==> src/rtl/lsu_pkg.sv <==
// Shared widths and FSM state encoding for the load/store unit.
package lsu_pkg;

  localparam int unsigned ADDR_W = 8;
  localparam int unsigned DATA_W = 8;

  // VERIFY is only reachable when LSU_READBACK_EN is defined
  typedef enum logic [2:0] {
    IDLE   = 3'd0,
    READ   = 3'd1,
    WRITE  = 3'd2,
    VERIFY = 3'd3,
    RESP   = 3'd4
  } lsu_state_t;

endpackage

==> src/rtl/load_store_unit.sv <==
// Initiator side of the data-memory interface: one load/store per handshake,
// registered Address/WriteData/writeEnable, one-cycle response pulse.
// Optional feature macro: LSU_READBACK_EN adds a VERIFY readback after each
// store and the rsp_err port.
module load_store_unit
  import lsu_pkg::*;
#(
  parameter int unsigned ADDR_W = lsu_pkg::ADDR_W,
  parameter int unsigned DATA_W = lsu_pkg::DATA_W
) (
  input  logic              clk,
  input  logic              reset,
  input  logic              req_valid,
  output logic              req_ready,
  input  logic              req_write,
  input  logic [ADDR_W-1:0] req_addr,
  input  logic [DATA_W-1:0] req_wdata,
  output logic              rsp_valid,
  output logic [DATA_W-1:0] rsp_rdata,
`ifdef LSU_READBACK_EN
  output logic              rsp_err,
`endif
  output logic [ADDR_W-1:0] Address,
  output logic [DATA_W-1:0] WriteData,
  output logic              writeEnable,
  input  logic [DATA_W-1:0] Data
);

  lsu_state_t state;
  lsu_state_t state_next;
  logic       accept;

  // Ready is gated by reset so a request coinciding with reset is never taken
  assign req_ready = (state == IDLE) && !reset;
  assign accept    = req_valid && req_ready;

  // Next-state decode
  always_comb begin
    state_next = state;
    unique case (state)
      IDLE:    if (accept) state_next = req_write ? WRITE : READ;
      READ:    state_next = RESP;
`ifdef LSU_READBACK_EN
      WRITE:   state_next = VERIFY;
`else
      WRITE:   state_next = RESP;
`endif
      VERIFY:  state_next = RESP;
      RESP:    state_next = IDLE;
      default: state_next = IDLE;
    endcase
  end

  // State register
  always_ff @(posedge clk) begin
    if (reset) state <= IDLE;
    else       state <= state_next;
  end

  // Memory-port and response registers, decoded from the upcoming state
  always_ff @(posedge clk) begin
    if (reset) begin
      Address     <= '0;
      WriteData   <= '0;
      writeEnable <= 1'b0;
      rsp_valid   <= 1'b0;
      rsp_rdata   <= '0;
`ifdef LSU_READBACK_EN
      rsp_err     <= 1'b0;
`endif
    end else begin
      writeEnable <= (state_next == WRITE);
      rsp_valid   <= (state_next == RESP);
      if (accept) begin
        Address <= req_addr;
        if (req_write) WriteData <= req_wdata;
      end
      if (state == READ) rsp_rdata <= Data;
`ifdef LSU_READBACK_EN
      if (state == VERIFY) begin
        rsp_rdata <= Data;
        rsp_err   <= (Data != WriteData);
      end
`endif
    end
  end

endmodule

==> config.mk <==
export PLATFORM = asap7
export DESIGN_NAME = load_store_unit
export DESIGN_NICKNAME = d
export VERILOG_FILES = /design/src/rtl/lsu_pkg.sv /design/src/rtl/load_store_unit.sv
export SDC_FILE = /design/constraint.sdc
export NUM_CORES = 1
export LEC_CHECK = 0
export ABC_CLOCK_PERIOD_IN_PS = 360
export BUFFER_PORTS_ARGS = -buffer_cell BUFx2_ASAP7_75t_R
export CORE_ASPECT_RATIO = 1.4
export CORE_MARGIN = 1
export CORE_UTILIZATION = 52
export CORNER = TC
export CTS_CLUSTER_DIAMETER = 5
export CTS_CLUSTER_SIZE = 20
export DETAILED_ROUTE_END_ITERATION = 8
export PLACE_DENSITY = 0.85
export SYNTH_ARGS = -nofsm -noshare
export SYNTH_HDL_FRONTEND = slang
export SYNTH_SLANG_ARGS = --single-unit
==> constraint.sdc <==
# times in ps, capacitances in fF
create_clock -name clk -period 360 [get_ports clk]
set_clock_uncertainty 15 [all_clocks]
set_input_delay 72 -clock clk [delete_from_list [all_inputs] [get_ports clk]]
set_output_delay 72 -clock clk [all_outputs]
set_load 10 [all_outputs]
==> asap7_excerpts/config.mk <==
# Excerpt of asap7/config.mk
# The design's config.mk overrides what is set with ?=.
export DONT_USE_CELLS          = *x1p*_ASAP7* *xp*_ASAP7*
export DONT_USE_CELLS          += SDF* ICG*
export MIN_ROUTING_LAYER       ?= M2
export MIN_CLK_ROUTING_LAYER   ?= M4
export MAX_ROUTING_LAYER       ?= M7
==> asap7_excerpts/tech.lef <==
# Excerpt of asap7/lef/asap7_tech_1x_201209.lef
LAYER M2
  TYPE ROUTING ;
  DIRECTION HORIZONTAL ;
  WIDTH 0.018 ;
  PITCH 0.045 0.036 ;
END M2
LAYER M3
  TYPE ROUTING ;
  DIRECTION VERTICAL ;
  PITCH 0.036 ;
  WIDTH 0.018 ;
END M3
LAYER M4
  TYPE ROUTING ;
  DIRECTION HORIZONTAL ;
  PITCH 0.048 ;
  WIDTH 0.024 ;
END M4
LAYER M5
  TYPE ROUTING ;
  DIRECTION VERTICAL ;
  PITCH 0.048 ;
  WIDTH 0.024 ;
END M5
LAYER M6
  TYPE ROUTING ;
  DIRECTION HORIZONTAL ;
  PITCH 0.064 ;
  WIDTH 0.032 ;
END M6
LAYER M7
  TYPE ROUTING ;
  DIRECTION VERTICAL ;
  PITCH 0.064 ;
  WIDTH 0.032 ;
  TYPE ROUTING ;
  DIRECTION VERTICAL ;
END M7
# Excerpt of asap7/lef/asap7sc7p5t_28_R_1x_220121a.lef
SITE asap7sc7p5t
  CLASS CORE ;
  SIZE 0.054 BY 0.270 ;
END asap7sc7p5t
==> asap7_excerpts/setRC.tcl <==
# Excerpt of asap7/setRC.tcl
# kohm/um and fF/um, for estimates until the routed wires are extracted.
set_layer_rc -layer M2 -resistance 4.62311E-02 -capacitance 1.84542E-01
set_layer_rc -layer M3 -resistance 3.63251E-02 -capacitance 1.53955E-01
set_layer_rc -layer M4 -resistance 2.03083E-02 -capacitance 1.89434E-01
set_layer_rc -layer M5 -resistance 1.93005E-02 -capacitance 1.71593E-01
set_layer_rc -layer M6 -resistance 1.18619E-02 -capacitance 1.76146E-01
set_layer_rc -layer M7 -resistance 1.25311E-02 -capacitance 1.47030E-01
set_wire_rc -signal -resistance 3.23151E-02 -capacitance 1.73323E-01
set_wire_rc -clock -resistance 5.13971E-02 -capacitance 1.44549E-01
==> asap7_excerpts/cells.lib <==
/* An excerpt, not the whole library; the values are those that the flow read. It holds, for a
   selection of cell families, the type with the most instances after synthesis (run 1). It also
   covers part of the worst setup path after layout (run 1). Delay tables are given for some arcs of
   that path. Further tables are examples, with their first few index points only. All files have
   the units and conditions of the first. Other cells, attributes and tables are omitted. */
/* asap7/lib/NLDM/asap7sc7p5t_INVBUF_RVT_TT_nldm_220122.lib.gz */
library (asap7sc7p5t_INVBUF_RVT_TT_nldm_211120) {
  delay_model : table_lookup;
  capacitive_load_unit (1,ff);
  leakage_power_unit : "1pW";
  time_unit : "1ps";
  voltage_unit : "1V";
  nom_temperature : 25;
  nom_voltage : 0.7;
  operating_conditions (PVT_0P7V_25C) {
    process : 1;
    temperature : 25;
    voltage : 0.7;
  }
  lu_table_template (delay_template_7x7_x1) {
    variable_1 : input_net_transition;
    variable_2 : total_output_net_capacitance;
  }
  cell (BUFx2_ASAP7_75t_R) {
    area : 0.0729;
    pin (Y) {
      direction : output;
      function : "A";
      timing () {
        related_pin : "A";
        timing_sense : positive_unate;
        timing_type : combinational;
        cell_rise (delay_template_7x7_x1) {
          index_1 ("5, 10, 20, 40, 80, 160, 320");
          index_2 ("1.44, 2.88, 5.76, 11.52, 23.04, 46.08, 92.16");
          values ( \
            "17.1391, 20.4947, 26.5415, 38.1179, 60.9729, 106.576, 197.685", \
            "18.9382, 22.2233, 28.3809, 39.8884, 62.7182, 108.327, 199.436", \
            "22.2077, 25.515, 31.5351, 43.0399, 65.9169, 111.526, 202.637", \
            "27.6291, 31.04, 37.1229, 48.6769, 71.4952, 117.088, 208.215", \
            "34.9755, 38.488, 44.615, 56.2311, 79.1033, 124.755, 215.846", \
            "44.65, 48.4698, 54.6971, 66.3408, 89.2373, 135.164, 226.117", \
            "56.8816, 61.3067, 67.9985, 79.7046, 102.412, 148.057, 239.265" \
          );
        }
      }
    }
    pin (A) {
      direction : input;
      capacitance : 0.534279;
      rise_capacitance : 0.534279;
      fall_capacitance : 0.53423;
    }
  }
  cell (INVx1_ASAP7_75t_R) {
    area : 0.04374;
    leakage_power () {
      value : 51.1588;
    }
    pin (Y) {
      direction : output;
      function : "!A";
    }
    pin (A) {
      direction : input;
      capacitance : 0.619928;
      rise_capacitance : 0.619928;
      fall_capacitance : 0.619647;
    }
  }
}
/* asap7/lib/NLDM/asap7sc7p5t_OA_RVT_TT_nldm_211120.lib.gz */
library (asap7sc7p5t_OA_RVT_TT_nldm_211120) {
  cell (OA211x2_ASAP7_75t_R) {
    area : 0.11664;
    leakage_power () {
      value : 158.446;
    }
    pin (Y) {
      direction : output;
      function : "(A1 * B * C) + (A2 * B * C)";
    }
    pin (A1) {
      direction : input;
      capacitance : 0.488092;
      rise_capacitance : 0.483123;
      fall_capacitance : 0.488092;
    }
    pin (A2) {
      direction : input;
      capacitance : 0.516908;
      rise_capacitance : 0.516651;
      fall_capacitance : 0.516908;
    }
    pin (B) {
      direction : input;
      capacitance : 0.393812;
      rise_capacitance : 0.393812;
      fall_capacitance : 0.387549;
    }
    pin (C) {
      direction : input;
      capacitance : 0.404454;
      rise_capacitance : 0.404454;
      fall_capacitance : 0.395856;
    }
  }
}
/* asap7/lib/NLDM/asap7sc7p5t_SEQ_RVT_TT_nldm_220123.lib */
library (asap7sc7p5t_SEQ_RVT_TT_nldm_220123) {
  lu_table_template (delay_template_7x7) {
    variable_1 : input_net_transition;
    variable_2 : total_output_net_capacitance;
  }
  power_lut_template (passive_power_template_7x1) {
    variable_1 : input_transition_time;
  }
  cell (DFFHQNx1_ASAP7_75t_R) {
    area : 0.2916;
    leakage_power () {
      value : 229.737;
    }
    pin (QN) {
      direction : output;
      function : "IQN";
      timing () {
        related_pin : "CLK";
        timing_sense : non_unate;
        timing_type : rising_edge;
        cell_rise (delay_template_7x7) {
          index_1 ("5, 10, 20, 40, 80, 160, 320");
          index_2 ("0.72, 1.44, 2.88, 5.76, 11.52, 23.04, 46.08");
          values ( \
            "46.8856, 51.7585, 59.6949, 73.0025, 96.6372, 142.289, 233.065", \
            "48.6113, 53.4897, 61.4278, 74.7336, 98.3684, 144.016, 234.801", \
            "51.8696, 56.7494, 64.6866, 77.9935, 101.628, 147.28, 238.056", \
            "57.2704, 62.1524, 70.0953, 83.3979, 107.046, 152.682, 243.462", \
            "64.7174, 69.5804, 77.5282, 90.8352, 114.478, 160.117, 250.894", \
            "74.8327, 79.7006, 87.6505, 100.964, 124.6, 170.263, 261.046", \
            "88.0252, 92.9301, 100.866, 114.184, 137.832, 183.475, 274.383" \
          );
        }
      }
    }
    pin (CLK) {
      direction : input;
      capacitance : 0.474736;
      rise_capacitance : 0.474467;
      fall_capacitance : 0.474736;
      internal_power () {
        when : "(!D * !QN)";
        fall_power (passive_power_template_7x1) {
          index_1 ("5, 10");
          values ( \
            "0.573837, 0.570405" \
          );
        }
      }
    }
    pin (D) {
      direction : input;
      capacitance : 0.558822;
      rise_capacitance : 0.558822;
      fall_capacitance : 0.555706;
    }
    ff (IQN,IQNN) {
      clocked_on : "CLK";
      next_state : "!D";
    }
  }
}
/* asap7/lib/NLDM/asap7sc7p5t_SIMPLE_RVT_TT_nldm_211120.lib.gz */
library (asap7sc7p5t_SIMPLE_RVT_TT_nldm_211120) {
  lu_table_template (delay_template_7x7_x1) {
    variable_1 : input_net_transition;
    variable_2 : total_output_net_capacitance;
  }
  power_lut_template (power_template_7x7_x1) {
    variable_1 : input_transition_time;
    variable_2 : total_output_net_capacitance;
  }
  cell (AND3x1_ASAP7_75t_R) {
    area : 0.08748;
    pin (Y) {
      direction : output;
      function : "(A * B * C)";
      timing () {
        related_pin : "C";
        timing_sense : positive_unate;
        timing_type : combinational;
        cell_rise (delay_template_7x7_x1) {
          index_1 ("5, 10, 20, 40, 80, 160, 320");
          index_2 ("0.72, 1.44, 2.88, 5.76, 11.52, 23.04, 46.08");
          values ( \
            "23.3016, 27.0503, 33.5195, 45.324, 68.1895, 113.614, 204.341", \
            "24.2844, 28.0267, 34.4878, 46.3021, 69.1707, 114.61, 205.326", \
            "26.0358, 29.7683, 36.2138, 48.0218, 70.8849, 116.319, 207.043", \
            "28.9377, 32.7618, 39.3041, 51.1692, 74.0579, 119.489, 210.214", \
            "33.3822, 37.2865, 43.9505, 56.0574, 79.0223, 124.483, 215.224", \
            "39.6781, 43.7865, 50.6245, 62.7533, 85.8418, 131.498, 222.377", \
            "48.1156, 52.6303, 59.9047, 72.4038, 95.6326, 141.312, 232.267" \
          );
        }
      }
    }
    pin (A) {
      direction : input;
      capacitance : 0.589755;
      rise_capacitance : 0.589102;
      fall_capacitance : 0.589755;
    }
    pin (B) {
      direction : input;
      capacitance : 0.553015;
      rise_capacitance : 0.553015;
      fall_capacitance : 0.541101;
    }
    pin (C) {
      direction : input;
      capacitance : 0.55229;
      rise_capacitance : 0.55229;
      fall_capacitance : 0.539277;
    }
  }
  cell (NOR2x1_ASAP7_75t_R) {
    area : 0.08748;
    leakage_power () {
      value : 82.0628;
    }
    pin (Y) {
      direction : output;
      function : "(!A * !B)";
      internal_power () {
        related_pin : "B";
        rise_power (power_template_7x7_x1) {
          index_1 ("5, 10, 20");
          index_2 ("0.72, 1.44, 2.88");
          values ( \
            "0.228081, 0.232551, 0.235763", \
            "0.22085, 0.227728, 0.229636", \
            "0.215885, 0.21955, 0.223622" \
          );
        }
      }
    }
    pin (A) {
      direction : input;
      capacitance : 1.00136;
      rise_capacitance : 0.963743;
      fall_capacitance : 1.00136;
    }
    pin (B) {
      direction : input;
      capacitance : 1.01718;
      rise_capacitance : 1.01718;
      fall_capacitance : 1.01471;
    }
  }
  cell (OR4x1_ASAP7_75t_R) {
    area : 0.10206;
    leakage_power () {
      value : 88.8269;
    }
    pin (Y) {
      direction : output;
      function : "(A) + (B) + (C) + (D)";
    }
    pin (A) {
      direction : input;
      capacitance : 0.596175;
      rise_capacitance : 0.596175;
      fall_capacitance : 0.592498;
    }
    pin (B) {
      direction : input;
      capacitance : 0.551855;
      rise_capacitance : 0.541074;
      fall_capacitance : 0.551855;
    }
    pin (C) {
      direction : input;
      capacitance : 0.547777;
      rise_capacitance : 0.537029;
      fall_capacitance : 0.547777;
    }
    pin (D) {
      direction : input;
      capacitance : 0.567232;
      rise_capacitance : 0.554792;
      fall_capacitance : 0.567232;
    }
  }
}
After elaboration in Yosys (flattened, before gate mapping)
Index checks and enable logic that the tools add are counted.

cells by class
  reduce and logical (&&, ||, !) cells = 6
  equal/unequal tests = 5
  multiplexer cells = 3

operators by type and width
  cell                  count
  $eq A3 B2 Y1 const B  3
  $pmux W3 S2           1
  $eq A3 B1 Y1 const B  1
  $eq A3 B3 Y1 const B  1
  $logic_not A3 Y1      1
  $mux W3               1
  $reduce_or A3 Y1      1
  $logic_and A1 B1 Y1   2
  $mux W2               1
  $reduce_and A2 Y1     1
  $logic_not A1 Y1      1

word-level totals
  bits of input ports = 28
  word-level logic and storage cells = 20
  register bits = 29

Depth between registers and ports, before layout
Gate-level depths: netlist (run 1).

  depth in word-level cells = 6
  depth in mapped cells = 5
  gate-level depth less buffers = 3

Worst setup path after synthesis (run 1)
Ideal clock, no wire load.

  path type = input to output
  start = input reset
  end = output req_ready
  slack = 99.1 ps
  arrival time = 173.9 ps
  stages = 4
  cells stage by stage = BUFx4f INVx3 AND3x1 BUFx3

on the way
  word-level cells in the longest chain between the ends = 2

ends and longest elaborated chain
  element              RTL line               text
  start, declared      load_store_unit.sv:12  input logic reset,
  $logic_not A1 Y1     load_store_unit.sv:34  assign req_ready = (state == IDLE) && !reset;
  $logic_and A1 B1 Y1  load_store_unit.sv:34
  end, declared        load_store_unit.sv:14  output logic req_ready,

Every way passes these cells.

Final worst setup path (run 1)
  start = register state[0]
  end = output req_ready

on the way
  word-level cells in the longest chain between the ends = 2

ends and longest elaborated chain
  element                 RTL line               text
  start, declared         load_store_unit.sv:29  lsu_state_t state;
  start signal, assigned  load_store_unit.sv:57  else state <= state_next;
  $logic_not A3 Y1        load_store_unit.sv:34
  $logic_and A1 B1 Y1     load_store_unit.sv:34

Every way passes these cells.

Use of the excerpt's cells after synthesis (run 1)
instances and area
  cell              count  area (µm²)
  INVx1             29     1.268
  DFFHQNx1          27     7.873
  NOR2x1            17     1.487
  OR4x1             10     1.021
  OA211x2           9      1.050
  BUFx2             5      0.364
  AND3x1            2      0.175
  other types (10)  33     4.243
  all cells         132    17.481

Cell delays on the worst setup path of the routed design (run 1)
Loads are pin plus wire capacitance. Wire resistance can move a delay away from a plain table lookup.

launch
  path type = register to output
  clock arrival at the launching flip-flop = 49.7 ps

arc by arc
  cell      arc        edge in and out  input wire delay (ps)  input slew (ps)  load (fF)  cell delay (ps)
  DFFHQNx1  CLK to QN  rise to rise     0.0                    43.6             7.28       90.0
  AND2x2    B to Y     rise to rise     0.4                    75.9             5.38       44.2
  AND3x1    C to Y     rise to rise     0.7                    30.7             1.47       31.4
  BUFx2     A to Y     rise to rise     0.1                    20.3             10.18      40.0

end of the path
  arrival time = 257.4 ps
  required time = 273.0 ps
  slack = 15.6 ps

==> results.py, run 1 <==
metrics = {
    "outcome": {
        "outcome": "finished clean",
    },
    "clock_tree": {
        "cts_sinks": 27,
        "cts_buffer_depth": 2,
        "cts_buffers": 3,
        "root_buffer": "BUFx2",
        "cts_resized": 0,
        "cts_hold_buf": 0,
        "clk_pin_slew_worst_paths_ps": 44,
        "htree_levels": 1,
        "cts_tree": "built",
        "cts_setup_buffers": 0,
        "clk-insertion-delay-late_ps": 50,
    },
    "floorplan": {
        "initial_core_util_pct": 53.3,
        "die_x_um": 6.90,
        "fp.dieH_um": 8.86,
        "fp.coreArea_um2": 32.8,
        "io_pins": 55,
        "rows": 25,
        "dieArea_um2": 61.1,
    },
    "critical_path": {
        "critPathArrivalTime_ps": 257,
        "path_class": "reg2out",
        "crit_buf_inv": 1,
        "r2r_slack_ps": 90,
        "worstReg2RegEnd": "WriteData[1]$_SDFFE_PP0P_",
        "crit_chain": "AND2x2 -> AND3x1 -> BUFx2",
        "cp_max_fo": 11,
        "worstPathRequired_ps": 273,
        "cp.depth": 3,
        "critPathLaunchType": "flop",
        "cpPeakStageDelay_ps": 90,
        "rr_startpoint": "state[1]$_SDFF_PP0_",
        "worstRegToRegCells": 3,
        "critPathSlowestCell": "DFFHQNx1",
        "cp-end-kind": "primary output",
        "cpLargestDelayFamily": "flip-flops",
    },
    "synth": {
        "syn-cell-area_um2": 17.5,
        "synth_area_leaders": "DFFHQNx1, AOI221x1, NOR2x1",
        "synth_common_cells": "INVx1, DFFHQNx1, NOR2x1",
        "synth_area_per_cell_um2": 0.132,
        "yosys_warnings": 1,
        "synth_most_common_cell": "INVx1",
        "mappedNetlistNets": 160,
        "synthDominantCellAreaShare_pct": 45.0,
        "ys_seq_area_share_pct": 45.0,
        "async_flop_share_pct": 0,
        "synthFlopType": "DFFHQNx1",
        "synthCells": 132,
        "synth_largest_area_cell": "DFFHQNx1",
        "synth_cell_type_count": 17,
        "ys_ff_latch": 27,
    },
    "finish": {
        "final_cells": 232,
        "area_growth_pct": 28.1,
        "n_antenna_cell": 0,
        "fin_util_pct": 68.3,
        "drive_gt1_share_pct": 39.6,
        "layout.nets": 211,
    },
    "power": {
        "powerDensity_nw_per_um2": 8370,
        "peakVddDrop_v": 0.00339,
        "leakage_nw": 18.2,
    },
    "global_routing": {
        "grt-ovfl-total": 0,
        "grt_pass1_wl_um": 552,
        "grt_max_degree": 19,
        "grt_usage_pct": 6.89,
        "grt_pass1_vias": 1341,
    },
    "drt": {
        "wl_m3_um": 161,
        "postRouteAntennaNets": 0,
        "dr_wl_m4_um": 27,
        "drtPass1Iterations": 2,
        "wl_per_cell_um": 1.47,
        "drtIter0Drc": 21,
        "highest_layer": "M5",
        "drc_errors": 0,
        "routed_wl_um": 340,
        "wl_m2_um": 115,
        "vias": 1302,
        "viasPerCell": 5.61,
    },
    "sta": {
        "setup_tns_ps": 0,
        "drv_slew": 0,
        "worst_slack_ps": 15.6,
        "fin_crit_ps": 344,
        "max_slew.worst_pin.slew_ps": 81.0,
        "hold_viol_final": 0,
        "setup_viol": 0,
        "finalCritPeriodShare_pct": 95.7,
        "fmax_mhz": 2900,
        "slew_headroom_pct": 74.7,
        "rsz0062_at_grt": "no",
    },
    "placement": {
        "port-buffer-count": 54,
        "dp_slack_ps": 78.3,
        "place_inst": 228,
        "gp_congestion": 0.524,
        "dpl.hpwl_um": 278,
    },
    "hold_path": {
        "whs_path_depth": 2,
        "hold_end": "state[0]$_SDFF_PP0_",
        "hold_class": "in2reg",
        "min_from": "req_write",
    },
    "flow_run": {
        "maxCapViolCount": 0,
    },
}
## state kept, by name, summed over array words and instances, names as in the netlist
register and cells:
WriteData 8, rsp_rdata 8, Address 8, state 3
## placed cells by master (no fill, tap or decap)
cell type / netlist / routed
DFFHQNx1: 27 / 27
OR4x1: 10 / 10
NOR2x1: 17 / 17
OA211x2: 9 / 9
AO21x1: 8 / 8
NAND2x2: 1 / 1
BUFx2: 5 / 58
INVx1: 29 / 29
AND3x1: 2 / 2
INVx3: 1 / 1
AOI221x1: 8 / 8
AND2x2: 1 / 1
NAND2x1: 1 / 1
AND5x1: 8 / 8
BUFx3: 2 / 2
## power by group
part           internal (mW)  total (mW)  switching [mW]
Sequential            0.0955      0.0994         0.00386
Clock                 0.0114      0.0363          0.0249
Combinational         0.0166      0.0517          0.0352
Total                  0.123       0.187          0.0639
## metal layers
layer / vias to the layer above / track usage, %
M1: 551 / -
M2: 639 / 12.1
M3: 80 / 13.6
M4: 32 / 3.26
M5: 0 / 4.91
M6: 0 / 0
M7: - / 0
## metrics by stage
step	power, mW	cell area, um^2	hold slack (ps)
global route	0.192	22.4	12.4
CTS	0.188	22.4	15.3
floorplan	0.143	17.5	43.8
detailed placement	0.155	22.1	45.4
finish	0.187	22.4	15.5
global placement	0.155	22.1	46.6
## area by class of cell
cell class,instances,area [um^2]
fillers,194,10.4
flip-flops and latches,27,7.87
multi-input cells,65,7.32
repair buffers,56,4.11
well taps,50,1.46
inverters,30,1.34
clock buffers,4,0.292
## cells by family after synthesis
logic type             after synthesis  share of synthesized area [%]
AO/OA/AOI/OAI                       25                           19.3
buffers and inverters               40                           13.1
flip-flops                          27                           45.0
AND/OR/NAND/NOR                     40                           22.5
## how the worst max path moves through the flow
stage / start / to / slack, ps
finish: state[0]$_SDFF_PP0_ / req_ready / 16
global route: state[0]$_SDFF_PP0_ / req_ready / 5
CTS: state[0]$_SDFF_PP0_ / req_ready / 15
detailed placement: state[0]$_SDFF_PP0_ / req_ready / 78
global placement: state[0]$_SDFF_PP0_ / req_ready / 80
floorplan: reset / req_ready / 99
Power figures use the tool's default switching activity.
==> run 2: changes to the inputs <==
--- a/config.mk
+++ b/config.mk
@@ -5,16 +5,17 @@
 export SDC_FILE = /design/constraint.sdc
 export NUM_CORES = 1
 export LEC_CHECK = 0
+export ABC_AREA = 1
 export ABC_CLOCK_PERIOD_IN_PS = 360
 export BUFFER_PORTS_ARGS = -buffer_cell BUFx2_ASAP7_75t_R
 export CORE_ASPECT_RATIO = 1.4
 export CORE_MARGIN = 1
-export CORE_UTILIZATION = 52
+export CORE_UTILIZATION = 54
 export CORNER = TC
 export CTS_CLUSTER_DIAMETER = 5
 export CTS_CLUSTER_SIZE = 20
 export DETAILED_ROUTE_END_ITERATION = 8
-export PLACE_DENSITY = 0.85
+export PLACE_DENSITY = 0.86
 export SYNTH_ARGS = -nofsm -noshare
 export SYNTH_HDL_FRONTEND = slang
 export SYNTH_SLANG_ARGS = --single-unit
==> run 2 against run 1 <==
  * Combinational power about the same
  * Global-route usage is 0.47 points lower
  * Sequential cell count unchanged
  * Utilization increased by 2.7 points
  * Cell count up 3.4%
==> results.py, run 2 <==
metrics = {
    "critical_path": {
        "cp_max_fo": 3,
        "crit_chain": "NAND2x2 -> NOR2x1 -> BUFx2",
        "worstPathRequired_ps": 273,
        "crit_buf_inv": 1,
        "critPathSlowestCell": "DFFHQNx1",
        "critPathLaunchType": "flop",
        "path_class": "reg2out",
        "cpLargestDelayFamily": "flip-flops",
        "critPathArrivalTime_ps": 206,
        "cpPeakStageDelay_ps": 74,
        "cp-end-kind": "primary output",
    },
    "placement": {
        "dpl.hpwl_um": 272,
        "gp_congestion": 0.507,
        "port-buffer-count": 54,
        "place_inst": 236,
    },
    "clock_tree": {
        "clk-insertion-delay-late_ps": 49,
        "root_buffer": "BUFx2",
        "cts_resized": 0,
        "cts_buffers": 3,
        "cts_setup_buffers": 0,
        "cts_hold_buf": 0,
        "clk_pin_slew_worst_paths_ps": 42,
        "cts_sinks": 27,
        "cts_tree": "built",
        "htree_levels": 1,
        "cts_buffer_depth": 2,
    },
    "sta": {
        "max_slew.worst_pin.slew_ps": 151,
        "fin_crit_ps": 293,
        "fmax_mhz": 3410,
        "rsz0062_at_grt": "no",
        "finalCritPeriodShare_pct": 81.5,
        "setup_viol": 0,
        "setup_tns_ps": 0,
        "drv_slew": 0,
        "hold_viol_final": 0,
        "slew_headroom_pct": 52.7,
    },
    "power": {
        "leakage_nw": 19.4,
        "p_int_mw": 0.121,
        "peakVddDrop_v": 0.00312,
        "switchingPower_mw": 0.0645,
        "p_comb_share_pct": 28.1,
        "swShare_pct": 34.8,
        "powerDensity_nw_per_um2": 7790,
        "pwr-share-clk_pct": 19.4,
        "sequentialPowerShare_pct": 52.5,
    },
    "floorplan": {
        "fp.coreArea_um2": 33.5,
        "io_pins": 55,
        "rows": 25,
        "initial_core_util_pct": 57.4,
        "die_x_um": 7.05,
        "fp.dieH_um": 9.07,
        "dieArea_um2": 63.9,
    },
    "synth": {
        "ys_ff_latch": 27,
        "syn-cell-area_um2": 19.3,
        "synth_most_common_cell": "DFFHQNx1",
        "synthDominantCellAreaShare_pct": 40.9,
        "synth_cell_type_count": 21,
        "async_flop_share_pct": 0,
        "synthCells": 138,
        "ys_seq_area_share_pct": 40.9,
        "synth_area_leaders": "DFFHQNx1, AOI21x1, OAI21x1",
        "mappedNetlistNets": 166,
        "synth_largest_area_cell": "DFFHQNx1",
        "synth_common_cells": "DFFHQNx1, INVx1, NOR2x1",
        "yosys_warnings": 1,
        "synthFlopType": "DFFHQNx1",
        "synth_area_per_cell_um2": 0.140,
    },
    "global_routing": {
        "grt-ovfl-total": 0,
        "grt_usage_pct": 6.42,
        "grt_pass1_wl_um": 524,
        "grt_pass1_vias": 1350,
        "grt_max_degree": 27,
    },
    "drt": {
        "dr_wl_m4_um": 28,
        "postRouteAntennaNets": 0,
        "drc_errors": 0,
        "viasPerCell": 5.05,
        "vias": 1213,
        "wl_per_cell_um": 1.32,
        "routed_wl_um": 317,
        "drtPass1Iterations": 2,
        "wl_m3_um": 150,
        "drtIter0Drc": 35,
        "wl_m2_um": 103,
    },
    "finish": {
        "fill_cells": 194,
        "final_cell_mix": "BUFx2, DFFHQNx1, INVx1",
        "final_cells": 240,
        "top_regs": "Address: 8 flops, WriteData: 8 flops, rsp_rdata: 8 flops",
        "area_growth_pct": 23.5,
        "final_common_cell": "BUFx2",
        "layout.nets": 219,
        "drive_gt1_share_pct": 38.4,
        "n_antenna_cell": 0,
    },
    "flow_run": {
        "maxCapViolCount": 0,
    },
    "hold_path": {
        "hold_class": "in2reg",
    },
    "outcome": {
        "outcome": "finished clean",
    },
}
[run 2: cell types whose count changed after synthesis, sizes merged, moves of 4 or more]
cell    before  now
AOI21        0   16
OAI21        0   15
OR4         10    0
NAND3        0    9
OA211        9    0
AND5         8    0
AOI221       8    0
NOR2        17   21
[run 2: cell families after synthesis]
logic type | synth area share (%)
AO/OA/AOI/OAI | 23.1
buffers and inverters | 13.9
AND/OR/NAND/NOR | 22.1
flip-flops | 40.9
[run 2: final timing paths]
kind	startpoint	endpoint	slack [ps]	depth (start not counted)
worst max register to register	state[1]$_SDFF_PP0_	Address[0]$_SDFFE_PP0P_	103	5
worst min register to register	rsp_rdata[7]$_SDFFE_PP0P_	rsp_rdata[7]$_SDFFE_PP0P_	36	1
worst max-delay path	state[2]$_SDFF_PP0_	req_ready	67	3
worst min-delay path	Data[3]	rsp_rdata[3]$_SDFFE_PP0P_	20	3
[run 2: cell type report]
class,count,area (um^2),area share [%]
clock buffers,4,0.292,1.23
repair buffers,55,4.02,16.9
flip-flops and latches,27,7.87,33.1
well taps,50,1.46,6.13
inverters,30,1.44,6.07
multi-input cells,74,8.70,36.6
[run 2: stage by stage]
stage	util, %	power, mW	cell area (um^2)	hold slack, ps	worst slack, ps
after detailed placement	70.1	0.154	23.5	38.0	81.6
after global placement	70.1	0.153	23.5	37.5	83.5
final	71.0	0.185	23.8	20.4	66.5
after global routing	71.0	0.191	23.8	17.6	58.5
after floorplan	-	0.144	19.3	36.3	99.2
after CTS	71.0	0.187	23.8	19.0	65.2
[run 2: metal layers]
metal,up-vias,GRT usage [%],share of wire (%)
M7,-,0,0
M6,0,0,0
M5,0,4.84,11
M4,33,3.06,8.8
M3,63,13.3,47
M2,588,10.3,32
M1,529,-,-
[run 2: tightest hold or removal path: stages]
cell and delay (ps):
BUFx2 16, OAI21x1 11, AOI21x1 8
[run 2: power by group through the flow]
stage                     registers [mW]  logic, mW  clock network, mW
final                             0.0974     0.0520             0.0359
after global routing              0.0976     0.0540             0.0394
after CTS                         0.0974     0.0525             0.0373
after detailed placement           0.102     0.0524                  0
after global placement             0.101     0.0519                  0
after floorplan                    0.101     0.0431                  0
==> run 3: changes to the inputs <==
--- a/config.mk
+++ b/config.mk
@@ -6,16 +6,16 @@
 export NUM_CORES = 1
 export LEC_CHECK = 0
 export ABC_AREA = 1
-export ABC_CLOCK_PERIOD_IN_PS = 360
+export ABC_CLOCK_PERIOD_IN_PS = 255
 export BUFFER_PORTS_ARGS = -buffer_cell BUFx2_ASAP7_75t_R
 export CORE_ASPECT_RATIO = 1.4
 export CORE_MARGIN = 1
-export CORE_UTILIZATION = 54
+export CORE_UTILIZATION = 45
 export CORNER = TC
 export CTS_CLUSTER_DIAMETER = 5
 export CTS_CLUSTER_SIZE = 20
 export DETAILED_ROUTE_END_ITERATION = 8
-export PLACE_DENSITY = 0.86
+export PLACE_DENSITY = 0.77
 export SYNTH_ARGS = -nofsm -noshare
 export SYNTH_HDL_FRONTEND = slang
 export SYNTH_SLANG_ARGS = --single-unit
==> constraint.sdc (replaced) <==
# times in ps, capacitances in fF
create_clock -name clk -period 255 [get_ports clk]
set_clock_uncertainty 15 [all_clocks]
set_input_delay 51 -clock clk [delete_from_list [all_inputs] [get_ports clk]]
set_output_delay 51 -clock clk [all_outputs]
set_load 10 [all_outputs]
==> run 3 against run 2 <==
  * Combinational power rose by 58%
  * First-iteration DRC count fell by 51%
  * Sequential cell count did not move
  * Final area rose by 9.3%
  * Global-route usage fell by 0.31 points
  * Register-to-register slack got worse by 94 ps
  * Sequential power rose by 41%
  * Largest cell class unchanged
==> results.py, run 3 (same netlist as run 2, synthesis figures left out) <==
metrics = {
    "critical_path": {
        "rr_startpoint": "state[1]$_SDFF_PP0_",
        "worstPathRequired_ps": 189,
        "critPathArrivalTime_ps": 182,
        "critPathLaunchType": "flop",
        "crit_start": "state[1]$_SDFF_PP0_",
        "cp-end-kind": "primary output",
        "cp_max_fo": 2,
        "path_class": "reg2out",
    },
    "power": {
        "switchingPower_mw": 0.0944,
        "powerDensity_nw_per_um2": 10400,
        "peakVddDrop_v": 0.00545,
        "swShare_pct": 34.7,
        "p_total_mw": 0.272,
        "p_comb_share_pct": 30.3,
        "pwr-share-clk_pct": 19.2,
        "leakage_nw": 22.1,
        "sequentialPowerShare_pct": 50.5,
        "p_int_mw": 0.177,
    },
    "flow_run": {
        "maxCapViolCount": 0,
    },
    "sta": {
        "setup_tns_ps": 0,
        "finalCritPeriodShare_pct": 97.2,
        "fin_crit_ps": 248,
        "worst_slack_ps": 7.22,
        "hold_viol_final": 0,
        "drv_slew": 0,
        "max_slew.worst_pin.slew_ps": 104,
        "setup_viol": 0,
        "whs_ps": 4.29,
        "fmax_mhz": 4040,
        "slew_headroom_pct": 67.4,
        "rsz0062_at_grt": "no",
    },
    "floorplan": {
        "rows": 28,
        "fp.coreArea_um2": 41.2,
        "initial_core_util_pct": 46.7,
        "io_pins": 55,
        "fp.dieH_um": 9.74,
        "dieArea_um2": 73.3,
        "die_x_um": 7.53,
    },
    "finish": {
        "postLayoutCellArea_um2": 26.0,
        "n_antenna_cell": 0,
        "final_cells": 269,
        "drive_gt1_share_pct": 45.1,
        "final_common_cell": "BUFx2",
        "fin_util_pct": 63.0,
        "final_cell_mix": "BUFx2, DFFHQNx1, INVx1",
        "layout.nets": 242,
        "area_growth_pct": 35.0,
        "top_regs": "Address: 8 flops, WriteData: 8 flops, rsp_rdata: 8 flops",
    },
    "clock_tree": {
        "cts_sinks": 27,
        "root_buffer": "BUFx2",
        "clk-insertion-delay-late_ps": 51,
        "htree_levels": 1,
        "clk_pin_slew_worst_paths_ps": 44,
        "cts_tree": "built",
        "cts_buffer_depth": 2,
        "cts_buffers": 3,
    },
    "placement": {
        "gp_congestion": 0.480,
        "port-buffer-count": 54,
        "place_inst": 248,
        "place_area_um2": 24.2,
        "dp_slack_ps": 22.8,
        "dpl.hpwl_um": 286,
    },
    "drt": {
        "viasPerCell": 5.06,
        "vias": 1361,
        "drtPass1Iterations": 3,
        "wl_per_cell_um": 1.27,
        "routed_wl_um": 342,
        "drc_errors": 0,
        "postRouteAntennaNets": 0,
        "drtIter0Drc": 17,
    },
    "global_routing": {
        "grt-ovfl-total": 0,
        "grt_pass1_wl_um": 588,
        "grt_max_degree": 18,
        "grt_pass1_vias": 1456,
        "grt_usage_pct": 6.12,
    },
    "hold_path": {
        "hold_class": "in2reg",
        "min_from": "req_addr[1]",
    },
    "outcome": {
        "outcome": "finished clean",
    },
}
[run 3: cell types whose count changed in the layout (fill, tap and decap cells not counted)]
cell / change
BUFx2: +12
BUFx3: +7
BUFx4f: +2
BUFx6f: +2
INVx3: -1
INVx4: +1
[run 3: final timing paths]
kind	endpoint	slack [ps]	cells past startpoint
max	req_ready	7	3
min	Address[1]$_SDFFE_PP0P_	4	3
max reg2reg	WriteData[1]$_SDFFE_PP0P_	9	7
min reg2reg	rsp_rdata[5]$_SDFFE_PP0P_	36	1
[run 3: layer usage]
layer / track usage [%] / up-vias / routed length [um]
M1: - / 575 / -
M2: 11.0 / 683 / 117
M3: 12.6 / 72 / 172
M4: 2.62 / 31 / 28
M5: 3.53 / 0 / 24
M6: 0 / 0 / 0
M7: 0 / - / 0
[run 3: power groups by stage]
stage	Clock (mW)	Sequential, mW	Combinational, mW
after floorplan	0	0.143	0.0608
after global placement	0	0.143	0.0754
after detailed placement	0	0.143	0.0763
after CTS	0.0534	0.137	0.0818
after global routing	0.0565	0.138	0.0854
final	0.0521	0.137	0.0823
[run 3: layout make-up]
cell class | instances | area [um^2]
Timing Repair Buffer | 78 | 6.04
Clock buffer | 4 | 0.292
Sequential cell | 27 | 7.87
Multi-Input combinational cell | 74 | 8.70
Tap cell | 56 | 1.63
Fill cell | 227 | 15.2
Inverter | 30 | 1.46
[run 3: worst max-delay path, cell delays in order (launching register included)]
cell      delay [ps]
DFFHQNx1          72
NAND2x2           19
NOR2x1            14
BUFx6f            24
[run 3: timing repair]
| item | 4_1_cts | 5_1_grt |
|---|---|---|
| hold buffers | 13 | 1 |
| pin swaps | 2 | 2 |
| resized for setup | 4 | 5 |
| endpoints found under the setup margin | 1 | 9 |
| hold endpoints to repair | 13 | 1 |
| setup buffers | 3 | 0 |
